### src/rtl/firebird7_in_gate1_tessent_data_mux_ctrl.sv
// IJTAG TDR plus handover FSM that owns select and override data of the
// tessent_data_mux in firebird7_in_gate1.
module firebird7_in_gate1_tessent_data_mux_ctrl #(
  parameter int unsigned DATA_WIDTH     = 3,
  parameter int unsigned SETTLE_CYCLES  = 4,
  parameter int unsigned TIMEOUT_CYCLES = 255
) (
  input  logic                  ijtag_tck,
  input  logic                  ijtag_reset,
  input  logic                  ijtag_sel,
  input  logic                  ijtag_ce,
  input  logic                  ijtag_se,
  input  logic                  ijtag_ue,
  input  logic                  ijtag_si,
  output logic                  ijtag_so,
  input  logic [DATA_WIDTH-1:0] functional_data_in,
  input  logic                  func_idle,
  output logic                  ijtag_select,
  output logic [DATA_WIDTH-1:0] ijtag_data_out,
  output logic                  override_active,
  output logic                  timeout_err
);

  localparam int unsigned CNT_MAX = (SETTLE_CYCLES > TIMEOUT_CYCLES) ? SETTLE_CYCLES : TIMEOUT_CYCLES;
  localparam int unsigned CNT_W   = (CNT_MAX > 1) ? $clog2(CNT_MAX) : 1;
  localparam logic [CNT_W-1:0] SETTLE_LAST  = CNT_W'(SETTLE_CYCLES - 1);
  localparam logic [CNT_W-1:0] TIMEOUT_LAST = CNT_W'(TIMEOUT_CYCLES - 1);

  typedef enum logic [2:0] {
    ST_IDLE,
    ST_WAIT_IDLE,
    ST_SETTLE_ON,
    ST_ACTIVE,
    ST_SETTLE_OFF,
    ST_ERR
  } state_e;

  logic [DATA_WIDTH:0]   sr_q, sr_d;
  logic                  req_q, req_d;
  logic [DATA_WIDTH-1:0] data_q, data_d;
  state_e                state_q, state_d;
  logic [CNT_W-1:0]      cnt_q, cnt_d;
  logic                  sel_q, sel_d;
  logic                  ovr_q, ovr_d;
  logic                  terr_q, terr_d;

  // TDR: capture beats shift beats update
  always_comb begin
    sr_d   = sr_q;
    req_d  = req_q;
    data_d = data_q;
    if (ijtag_sel) begin
      if (ijtag_ce) begin
        sr_d = {ovr_q, functional_data_in};
      end else if (ijtag_se) begin
        sr_d = {ijtag_si, sr_q[DATA_WIDTH:1]};
      end else if (ijtag_ue) begin
        req_d  = sr_q[DATA_WIDTH];
        data_d = sr_q[DATA_WIDTH-1:0];
      end
    end
  end

  // Handover FSM; outputs decoded from the next state
  always_comb begin
    state_d = state_q;
    cnt_d   = cnt_q;
    unique case (state_q)
      ST_IDLE: begin
        if (req_q) begin
          state_d = ST_WAIT_IDLE;
          cnt_d   = '0;
        end
      end
      ST_WAIT_IDLE: begin
        if (!req_q) begin
          state_d = ST_IDLE;
        end else if (func_idle) begin
          state_d = ST_SETTLE_ON;
          cnt_d   = '0;
        end else if (cnt_q == TIMEOUT_LAST) begin
          state_d = ST_ERR;
        end else begin
          cnt_d = cnt_q + CNT_W'(1);
        end
      end
      ST_SETTLE_ON: begin
        if (!req_q) begin
          state_d = ST_SETTLE_OFF;
          cnt_d   = '0;
        end else if (cnt_q == SETTLE_LAST) begin
          state_d = ST_ACTIVE;
        end else begin
          cnt_d = cnt_q + CNT_W'(1);
        end
      end
      ST_ACTIVE: begin
        if (!req_q) begin
          state_d = ST_SETTLE_OFF;
          cnt_d   = '0;
        end
      end
      ST_SETTLE_OFF: begin
        if (cnt_q == SETTLE_LAST) begin
          state_d = ST_IDLE;
        end else begin
          cnt_d = cnt_q + CNT_W'(1);
        end
      end
      ST_ERR: begin
        if (!req_q) begin
          state_d = ST_IDLE;
        end
      end
      default: begin
        state_d = ST_IDLE;
        cnt_d   = '0;
      end
    endcase
    sel_d  = (state_d == ST_SETTLE_ON) || (state_d == ST_ACTIVE);
    ovr_d  = (state_d == ST_ACTIVE);
    terr_d = (state_d == ST_ERR);
  end

  always_ff @(posedge ijtag_tck) begin
    if (!ijtag_reset) begin
      sr_q    <= '0;
      req_q   <= 1'b0;
      data_q  <= '0;
      state_q <= ST_IDLE;
      cnt_q   <= '0;
      sel_q   <= 1'b0;
      ovr_q   <= 1'b0;
      terr_q  <= 1'b0;
    end else begin
      sr_q    <= sr_d;
      req_q   <= req_d;
      data_q  <= data_d;
      state_q <= state_d;
      cnt_q   <= cnt_d;
      sel_q   <= sel_d;
      ovr_q   <= ovr_d;
      terr_q  <= terr_d;
    end
  end

  assign ijtag_so        = sr_q[0];
  assign ijtag_select    = sel_q;
  assign ijtag_data_out  = data_q;
  assign override_active = ovr_q;
  assign timeout_err     = terr_q;

endmodule

### config.mk
export PLATFORM = ihp-sg13g2
export DESIGN_NAME = firebird7_in_gate1_tessent_data_mux_ctrl
export DESIGN_NICKNAME = d
export VERILOG_FILES = /design/src/rtl/firebird7_in_gate1_tessent_data_mux_ctrl.sv
export SDC_FILE = /design/constraint.sdc
export NUM_CORES = 1
export LEC_CHECK = 0
export ABC_AREA = 0
export BUFFER_PORTS_ARGS = -buffer_cell sg13g2_buf_1
export CAP_MARGIN = 5
export CELL_PAD_IN_SITES_DETAIL_PLACEMENT = 0
export CELL_PAD_IN_SITES_GLOBAL_PLACEMENT = 1
export CORE_AREA = 22 22 93 96
export DETAILED_ROUTE_END_ITERATION = 16
export DIE_AREA = 0 0 115 118
export PLACE_DENSITY_LB_ADDON = 0.1
export SYNTH_ARGS = -nofsm -noshare
export SYNTH_HDL_FRONTEND = slang
export SYNTH_SLANG_ARGS = --single-unit
### constraint.sdc
create_clock -name ijtag_tck -period 1.1 [get_ports ijtag_tck]
set_input_delay 0.11 -clock ijtag_tck [delete_from_list [all_inputs] [get_ports ijtag_tck]]
set_output_delay 0.11 -clock ijtag_tck [all_outputs]
set_load 0.05 [all_outputs]
---- Word level (Yosys, flattened, before mapping) ----
Cells that the tools add are included.
operators by class
  $add $sub $neg .......................... 1
  equality and inequality tests ........... 14
  mux-type cells .......................... 20
  bitwise gates (word level) .............. 3
  reduce and logical (&&, ||, !) cells .... 6
operator list
  operator                                                          count
  8-bit 2-to-1 mux                                                  7
  8-bit case mux with 6 select lines                                1
  3-bit 2-to-1 mux                                                  9
  3-bit case mux with 6 select lines                                1
  3-bit by 2-bit == test with 1-bit output (second input constant)  4
  3-bit == test (second input constant)                             3
  8-bit by 1-bit adder with 8-bit output (second input constant)    1
  8-bit by 2-bit == test with 1-bit output (second input constant)  1
  8-bit == test (second input constant)                             1
  4-bit 2-to-1 mux                                                  2
  2-bit inequality test (second input constant)                     3
  5-bit AND reduction                                               1
  4-bit AND reduction                                               1
  3-bit by 1-bit == test with 1-bit output (second input constant)  1
  3-bit zero test                                                   1
  3-bit inequality test (second input constant)                     1
  1-bit NOT                                                         3
  2-bit AND reduction                                               1
  2-bit nonzero test                                                1
  1-bit logical OR                                                  1
word-level totals
  register bits ........................... 22
  bits of input ports ..................... 11
  output and inout bits ................... 7

---- Depth between registers and ports, before layout ----
Gate-level depths: netlist (run 1).
  depth in word-level cells ............... 7
  mapped depth ............................ 6

---- Least setup slack after synthesis (run 1) ----
Ideal clock, no wire load.
  path kind ............................... register to register
  from .................................... reg, netlist name ijtag_select
  to ...................................... reg cnt_q[3]
  data arrival time ....................... 1020 ps
  required time ........................... 973 ps
  setup slack ............................. -47 ps
  stages on the path, launching flop included .. 7
  buffers on the path ..................... 1
  cell sequence ........................... dfrbpq_1 -> buf_8 -> or2_1 -> nand3_1 -> a221oi_1 -> xnor2_1 -> nor2_1
RTL lines
  element               line  source
  end signal, assigned  140   cnt_q <= cnt_d;
  end, declared         42    logic [CNT_W-1:0] cnt_q, cnt_d;

==> flow_metrics.tcl, run 1 <==
set metrics [dict create \
    viasPerCell 5.417 \
    wl_um 3886 \
    layout_setup_ws_ns -0.004100 \
    ys_warn_count 1 \
    synthFlopType "dfrbpq_1" \
    firstDrtPassIters 4 \
    crit_path_end_kind "register" \
    drv_fanout 0 \
    drtIter0Drc 79 \
    holdPathStages 2 \
    row_count 19 \
    dp_hpwl_um 2822 \
    clkTransAtPathRegs_ns 0.05 \
    drc_errors 0 \
    failed_checks "setup timing" \
    rsz0062_at_grt "yes" \
    cts-root-buf "buf_4" \
    min_from "ijtag_reset" \
    reg2reg_slack_ns -0.004 \
    area_delta_synth_final_pct 25.58 \
    setup_violations 2 \
    r2r-end "cnt_q[0]$_SDFFE_PN0P_" \
    io_buffers 17 \
    ys_ff_latch 21 \
    sw_frac_of_total 0.1542 \
    wl_metal2_um 2033 \
    yosys-top-cells-area "dfrbpq_1, a21oi_1, nand2_1" \
    metal4_length_um 158 \
    vias 1105 \
    p_seq_frac 0.715 \
    grt_use_total 0.04079 \
    start_util 0.4296 \
    required_ns 1.18 \
    leakage_nw 153.3 \
    design_area_um2 2734 \
    synth_top_area_share 0.4725 \
    synth_area_um2 2177 \
    slew_headroom 0.8701 \
    yosys.cell_count.top_type "dfrbpq_1" \
    r2r_start "ijtag_select$_SDFF_PN0_" \
    nets 214 \
    grt_overflow 0 \
    core_area_um2 5068 \
    wl_metal3_um 1694 \
    drive_above_1_share 0.1667 \
    worstPathMaxFanout 8 \
    power.switching_mw 0.2247 \
    postRouteAntennaNets 0 \
    routedWlPerCell_um 19.05 \
    hold_end "override_active$_SDFF_PN0_" \
    cts.sinks 21 \
    status "finished with violations" \
    drv_cap 0 \
    p_int_mw 1.232 \
    cts_made_buffers 5 \
    cts_tree "done" \
    cp-start-kind "register" \
    dr.max_layer_used "Metal4" \
    clock_latency_ns 0.20 \
    antenna_found_initial 0 \
    die-area_um2 13570 \
    finalMaxSlewViolations 0 \
    avgSynthCellArea_um2 15.66 \
    power.density_nw_per_um2 532.9 \
    ys_seq_area_frac 0.4725 \
    die_height_um 118 \
    place.gp.congestion 0.4531 \
    ys_top_cells_by_count "dfrbpq_1, a21oi_1, nand2_1, nor2_1, nand2b_1" \
    h-tree-depth 2 \
    cp.arrival_ns 1.18 \
    cts_buffer_depth 2 \
    total_power_mw 1.457 \
    placed_cell_area_um2 2508 \
    grt_pass1_wl_um 5925 \
    finalCritPeriodShare 1.004 \
    synth_area_leader_cell "dfrbpq_1" \
    pwr-share-clk 0.248 \
    worstRegToRegCells 7 \
    hold_class "input pin to register" \
    max_freq_ghz 0.9057 \
    synth.distinct_cells 29 \
    fin_crit_ns 1.104 \
    grt_pass1_vias 1041 \
    hold_viol_final 0 \
    die_width_um 115 \
    ir_drop_uv 4027 \
    ios 18 \
    fin_skew_ns 0.01172 \
    netlist_instances 139 \
    grt_max_degree 9 \
    cts_hold_buffers 0 \
    critical_path_class "register to register" \
    taps 0 \
    antenna_cells 0 \
    comb_power_share 0.037 \
    worst_pin_slew_ns 0.3257 \
]
==> critical path, cell delays in order (launching register included) <==
cell	delay (ns)
dfrbpq_2	0.22
nand2b_2	0.14
nor3_2	0.15
buf_1	0.12
a22oi_1	0.06
buf_2	0.13
and3_1	0.10
nor3_2	0.06
==> per-layer routing <==
layer | GRT usage | vias up
Metal1 | - | 600
Metal2 | 0.1020 | 470
Metal3 | 0.06498 | 35
Metal4 | 0 | 0
Metal5 | 0 | -
==> final cells by class <==
class | count | area (µm²)
inverters | 6 | 32.66
repair buffers | 41 | 306.6
flip-flops and latches | 21 | 1043
clock inverters | 3 | 16.33
multi-input cells | 107 | 1110
clock buffers | 5 | 72.58
tie cells | 21 | 152.4
fillers | 301 | 2333
==> kinds of logic after synthesis <==
| logic type | Yosys count | share of synthesized area |
|---|---|---|
| AND/OR/NAND/NOR | 72 | 0.3150 |
| XOR/XNOR | 5 | 0.03333 |
| multiplexers | 1 | 0.008334 |
| AO/OA/AOI/OAI | 29 | 0.1316 |
| flip-flops | 21 | 0.4725 |
| buffers and inverters | 10 | 0.03583 |
| other | 1 | 0.003333 |
==> registers in the layout, summed over array words and instances (netlist names) <==
register / cells
ijtag_select: 1
state_q: 2
ijtag_data_out: 3
override_active: 1
cnt_q: 8
sr_q: 4
timeout_err: 1
req_q: 1
==> worst max-delay path by stage <==
stage | endpoint | slack (ns) | startpoint
final | cnt_q[0]$_SDFFE_PN0P_ | -0.004 | ijtag_select$_SDFF_PN0_
after global routing | cnt_q[0]$_SDFFE_PN0P_ | -0.06 | ijtag_select$_SDFF_PN0_
after CTS | timeout_err$_SDFF_PN0_ | 0.002 | cnt_q[2]$_SDFFE_PN0P_
after detailed placement | timeout_err$_SDFF_PN0_ | 0.03 | cnt_q[2]$_SDFFE_PN0P_
after global placement | timeout_err$_SDFF_PN0_ | 0.03 | cnt_q[2]$_SDFFE_PN0P_
after floorplan | cnt_q[3]$_SDFFE_PN0P_ | 0.05 | ijtag_select$_SDFF_PN0_
==> what timing repair did <==
action / CTS / global route
pin swaps: 3 / 14
resized for setup: 2 / 14
endpoints found under the setup margin: 1 / 11
setup buffers: 1 / 9
==> stage by stage <==
| stage | setup TNS [ns] | hold WS (ns) | instances | util | setup slack [ns] |
|---|---|---|---|---|---|
| CTS | 0 | 0.1065 | 195 | 0.5145 | 0.001909 |
| detailed placement | 0 | 0.2968 | 186 | 0.4948 | 0.02630 |
| global route | -0.2201 | 0.1099 | 204 | 0.5396 | -0.05635 |
| finish | -0.005117 | 0.1207 | 204 | 0.5396 | -0.004100 |
| global placement | 0 | 0.2919 | 186 | 0.4948 | 0.03255 |
| floorplan | 0 | 0.1965 | 159 | - | 0.05045 |
==> layout by cell type (no fill, tap or decap), types with 4 or more instances in the layout <==
cell	netlist	routed
a21oi_2	1	4
nor3_2	5	8
nor2_1	15	15
nand2b_1	11	10
dfrbpq_1	21	13
a21oi_1	20	17
nand3_1	4	4
buf_2	0	5
nand2_1	15	14
xnor2_1	5	5
inv_1	6	9
buf_1	3	36
buf_4	0	5
dfrbpq_2	0	8
tiehi	1	21
==> power groups by stage <==
stage          combinational [mW]  sequential, mW  clock, mW
6_report                   0.0538            1.04      0.362
5_1_grt                    0.0617            1.04      0.414
4_1_cts                    0.0531            1.04      0.378
3_5_place_dp               0.0528            1.05          0
3_3_place_gp               0.0526            1.05          0
2_1_floorplan              0.0312            1.06          0
(Power assumes the default switching activity.)
==> inputs of run 2 (changes only) <==
--- a/constraint.sdc
+++ b/constraint.sdc
@@ -3,2 +3,2 @@
 set_output_delay 0.11 -clock ijtag_tck [all_outputs]
-set_load 0.05 [all_outputs]
+set_load 0.01 [all_outputs]
==> flow_metrics.tcl, run 2 (same netlist as run 1, synthesis figures left out) <==
set metrics [dict create \
    power.density_nw_per_um2 518.1 \
    wl_metal2_um 2081 \
    drtIter0Drc 97 \
    cpMaxStageDelayCell "or4_1" \
    cts_made_buffers 5 \
    taps 0 \
    routedWlPerCell_um 18.95 \
    die-area_um2 13570 \
    drive_above_1_share 0.1698 \
    grt_max_degree 9 \
    fin_crit_ns 1.075 \
    grt_use_total 0.04180 \
    worst_hold_slack_ns 0.1384 \
    worstRegToRegCells 5 \
    place.gp.congestion 0.4531 \
    die_height_um 118 \
    cts.sinks 21 \
    io_buffers 17 \
    start_util 0.4296 \
    max_freq_ghz 0.9304 \
    final_cell_mix "buf_1, tiehi, a21oi_1, nor2_1, nand2_1" \
    core_area_um2 5068 \
    postLayoutCoreUtil 0.5510 \
    dp_hpwl_um 2982 \
    finalCritPeriodShare 0.9771 \
    worstPathMaxFanout 4 \
    viasPerCell 5.434 \
    nets 222 \
    status "finished clean" \
    cts_tree "done" \
    drv_fanout 0 \
    cp.arrival_ns 1.15 \
    vias 1152 \
    required_ns 1.17 \
    cp-start-kind "register" \
    top_register "cnt_q" \
    die_width_um 115 \
    slew_headroom 0.8645 \
    crit_path_end_kind "register" \
    cts_hold_buffers 0 \
    worst_pin_slew_ns 0.3397 \
    leakage_nw 150.1 \
    clock_latency_ns 0.19 \
    h-tree-depth 2 \
    setup_violations 0 \
    metal4_length_um 198 \
    ir_drop_uv 4266 \
    grt_pass1_vias 1106 \
    largest_reg_flops 8 \
    critPathMaxStageDelay_ns 0.23 \
    fill_cells 296 \
    firstDrtPassIters 4 \
    drc_errors 0 \
    postRouteAntennaNets 0 \
    area_delta_synth_final_pct 28.25 \
    grt_overflow 0 \
    total_power_mw 1.447 \
    final_common_cell "buf_1" \
    clkTransAtPathRegs_ns 0.05 \
    cts-root-buf "buf_4" \
    hold_class "input pin to register" \
    drv_cap 0 \
    antenna_cells 0 \
    ios 18 \
    finalMaxSlewViolations 0 \
    wl_um 4018 \
    fin_skew_ns 0.007438 \
    hold_viol_final 0 \
    place_ws_ns 0.01997 \
    wl_metal3_um 1738 \
    critical_path_class "register to register" \
    layout_setup_ws_ns 0.02516 \
    holdPathStages 2 \
    antenna_found_initial 0 \
    path_cells "or4_1 > or4_1 > mux2_1 > a22oi_1 > nor2_1" \
    grt_pass1_wl_um 6199 \
    cpMostUsedCell "or4_1" \
    cts_buffer_depth 2 \
    row_count 19 \
    rsz0062_at_grt "yes" \
]
-- run 2: cell types whose count changed in the layout (fill, tap and decap cells not counted), sizes merged --
cell	delta
buf	+8
-- run 2: power breakdown --
part	switching [mW]	internal [mW]	total, mW
combinational	0.0334	0.0177	0.0511
sequential	0.00256	1.04	1.04
clock	0.178	0.176	0.354
total	0.214	1.23	1.45
-- run 2: critical path: cells and delay by family, from the launching register on --
| family | cells | cell delay, ns |
|---|---|---|
| multiplexers | 1 | 0.14 |
| AND/OR/NAND/NOR | 3 | 0.49 |
| AO/OA/AOI/OAI | 1 | 0.12 |
| flip-flops | 1 | 0.19 |
-- run 2: per-layer routing --
metal   part of all wire  GRT usage
Metal2              0.52     0.1055
Metal4             0.049          0
Metal5                 0          0
Metal3              0.43    0.06580
-- run 2: stage by stage --
stage,instance area (µm²),TNS (ns),instances
after floorplan,2322,0,159
after global placement,2508,0,186
after detailed placement,2508,0,186
after CTS,2615,0,196
after global routing,2792,-0.07696,212
final,2792,0,212
-- run 2: layout make-up --
type                            instances  area, µm²  area share
Multi-Input combinational cell        107       1103      0.3951
Sequential cell                        21       1045      0.3743
Timing Repair Buffer                   49      370.1      0.1326
Tie cell                               21      152.4     0.05458
Clock buffer                            5      72.58     0.02599
Inverter                                6      32.66     0.01170
Clock inverter                          3      16.33    0.005848
-- run 2: path summary, 6_finish.rpt --
| path | start | to | slack [ns] |
|---|---|---|---|
| min reg2reg | ijtag_data_out[1]$_SDFFE_PN0P_ | ijtag_data_out[1]$_SDFFE_PN0P_ | 0.30 |
| max reg2reg | cnt_q[2]$_SDFFE_PN0P_ | state_q[2]$_SDFF_PN0_ | 0.03 |
| min | ijtag_reset | override_active$_SDFF_PN0_ | 0.14 |
| max | cnt_q[2]$_SDFFE_PN0P_ | state_q[2]$_SDFF_PN0_ | 0.03 |
-- run 2: repair_timing --
item,CTS,global route
endpoints found under the setup margin,1,11
setup buffers,2,16
gates resized for setup,2,15
pin swaps,3,16
==> inputs of run 3 (changes only) <==
- PLACE_DENSITY_LB_ADDON: 0.1 -> 0.08
==> flow_metrics.tcl, run 3 (same netlist as run 1, synthesis figures left out) <==
set metrics [dict create \
    taps 0 \
    design_area_um2 2703 \
    die_height_um 118 \
    final_common_cell "buf_1" \
    placed_cell_area_um2 2513 \
    grt_overflow 0 \
    setup-tns-final_ns 0 \
    register_area_um2 1040 \
    top_register "cnt_q" \
    nets 216 \
    wl_um 3946 \
    area_delta_synth_final_pct 24.17 \
    worstRegToRegCells 5 \
    postLayoutCoreUtil 0.5335 \
    instances_no_fill 206 \
    fin_crit_ns 1.092 \
    min_from "ijtag_reset" \
    place.gp.congestion 0.4531 \
    crit_path_end_kind "register" \
    cts_made_buffers 5 \
    postRouteAntennaNets 0 \
    cp.arrival_ns 1.16 \
    status "finished clean" \
    h-tree-depth 2 \
    firstDrtPassIters 4 \
    grt_pass1_vias 1069 \
    wl_metal3_um 1711 \
    wl_metal2_um 2110 \
    vias 1137 \
    finalMaxSlewViolations 0 \
    final_cell_mix "buf_1, tiehi, a21oi_1" \
    cts.sinks 21 \
    routedWlPerCell_um 19.16 \
    required_ns 1.16 \
    dp_hpwl_um 2984 \
    place_ws_ns 0.01764 \
    setup_violations 0 \
    reg2reg_slack_ns 0.008 \
    leakage_nw 154.4 \
    grt_use_total 0.04180 \
    cp-start-kind "register" \
    cts_tree "done" \
    r2r_start "cnt_q[5]$_SDFFE_PN0P_" \
    row_count 19 \
    drv_cap 0 \
    drive_above_1_share 0.1117 \
    dp_cells 187 \
    hold_class "input pin to register" \
    drc_errors 0 \
    hold_end "override_active$_SDFF_PN0_" \
    grt_max_degree 9 \
    die-area_um2 13570 \
    metal4_length_um 123 \
    holdPathStages 2 \
    die_width_um 115 \
    core_area_um2 5068 \
    antenna_found_initial 0 \
    dr.max_layer_used "Metal4" \
    hold_viol_final 0 \
    layout_setup_ws_ns 0.007849 \
    io_buffers 17 \
    clkTransAtPathRegs_ns 0.05 \
    max_freq_ghz 0.9156 \
    ios 18 \
    fill_cells 306 \
    antenna_cells 0 \
    start_util 0.4296 \
    finalCritPeriodShare 0.9929 \
    multiInputGateArea_um2 1074 \
    cts-root-buf "buf_4" \
    power.density_nw_per_um2 538.3 \
    ir_drop_uv 2740 \
    worst_pin_slew_ns 0.2256 \
    worstPathMaxFanout 4 \
    drtIter0Drc 83 \
    slew_headroom 0.9100 \
    total_power_mw 1.455 \
    critical_path_class "register to register" \
    grt_pass1_wl_um 6192 \
    fin_skew_ns 0.01000 \
    viasPerCell 5.519 \
    rsz0062_at_grt "yes" \
    r2r-end "timeout_err$_SDFF_PN0_" \
    cts_hold_buffers 0 \
    largest_reg_flops 8 \
    drv_fanout 0 \
    clock_latency_ns 0.20 \
    cts_buffer_depth 2 \
    worst_hold_slack_ns 0.1283 \
]
## run 3: changes by cell type in the layout (fill, tap and decap cells not counted), sizes merged
cell,before,now
buf,54,48
## run 3: worst max-delay path by stage
stage	startpoint	to	slack, ns
global route	cnt_q[5]$_SDFFE_PN0P_	state_q[2]$_SDFF_PN0_	-0.05
finish	cnt_q[5]$_SDFFE_PN0P_	timeout_err$_SDFF_PN0_	0.008
CTS	cnt_q[2]$_SDFFE_PN0P_	timeout_err$_SDFF_PN0_	0.008
detailed placement	cnt_q[2]$_SDFFE_PN0P_	timeout_err$_SDFF_PN0_	0.02
global placement	cnt_q[2]$_SDFFE_PN0P_	timeout_err$_SDFF_PN0_	0.04
floorplan	cnt_q[2]$_SDFFE_PN0P_	timeout_err$_SDFF_PN0_	0.11
## run 3: metal layers
metal   GRT usage  vias up
Metal5          0        -
Metal4          0        0
Metal3    0.06470       22
Metal2     0.1069      508
Metal1          -      607
## run 3: repair_timing
| item | 4_1_cts | 5_1_grt |
|---|---|---|
| setup endpoints to repair | 0 | 11 |
| setup buffers | 0 | 11 |
| gates resized for setup | 0 | 8 |
## run 3: worst max-delay path: stages (launching register included)
cell and delay (ns):
dfrbpq_2 0.19, or4_1 0.22, or4_1 0.25, a21oi_1 0.14
a21oi_1 0.08, nor3_2 0.09
## run 3: cell type report
| cell class | instances | share of cell area |
|---|---|---|
| flip-flops and latches | 21 | 0.3846 |
| tie cells | 21 | 0.05638 |
| inverters | 6 | 0.01208 |
| clock buffers | 5 | 0.02685 |
| multi-input cells | 107 | 0.3973 |
| clock inverters | 3 | 0.006040 |
| repair buffers | 43 | 0.1168 |
## run 3: power breakdown
part | switching [mW] | total, mW | internal (mW)
clock network | 0.186 | 0.362 | 0.176
logic | 0.0343 | 0.0525 | 0.0182
registers | 0.00264 | 1.04 | 1.04
total | 0.223 | 1.46 | 1.23
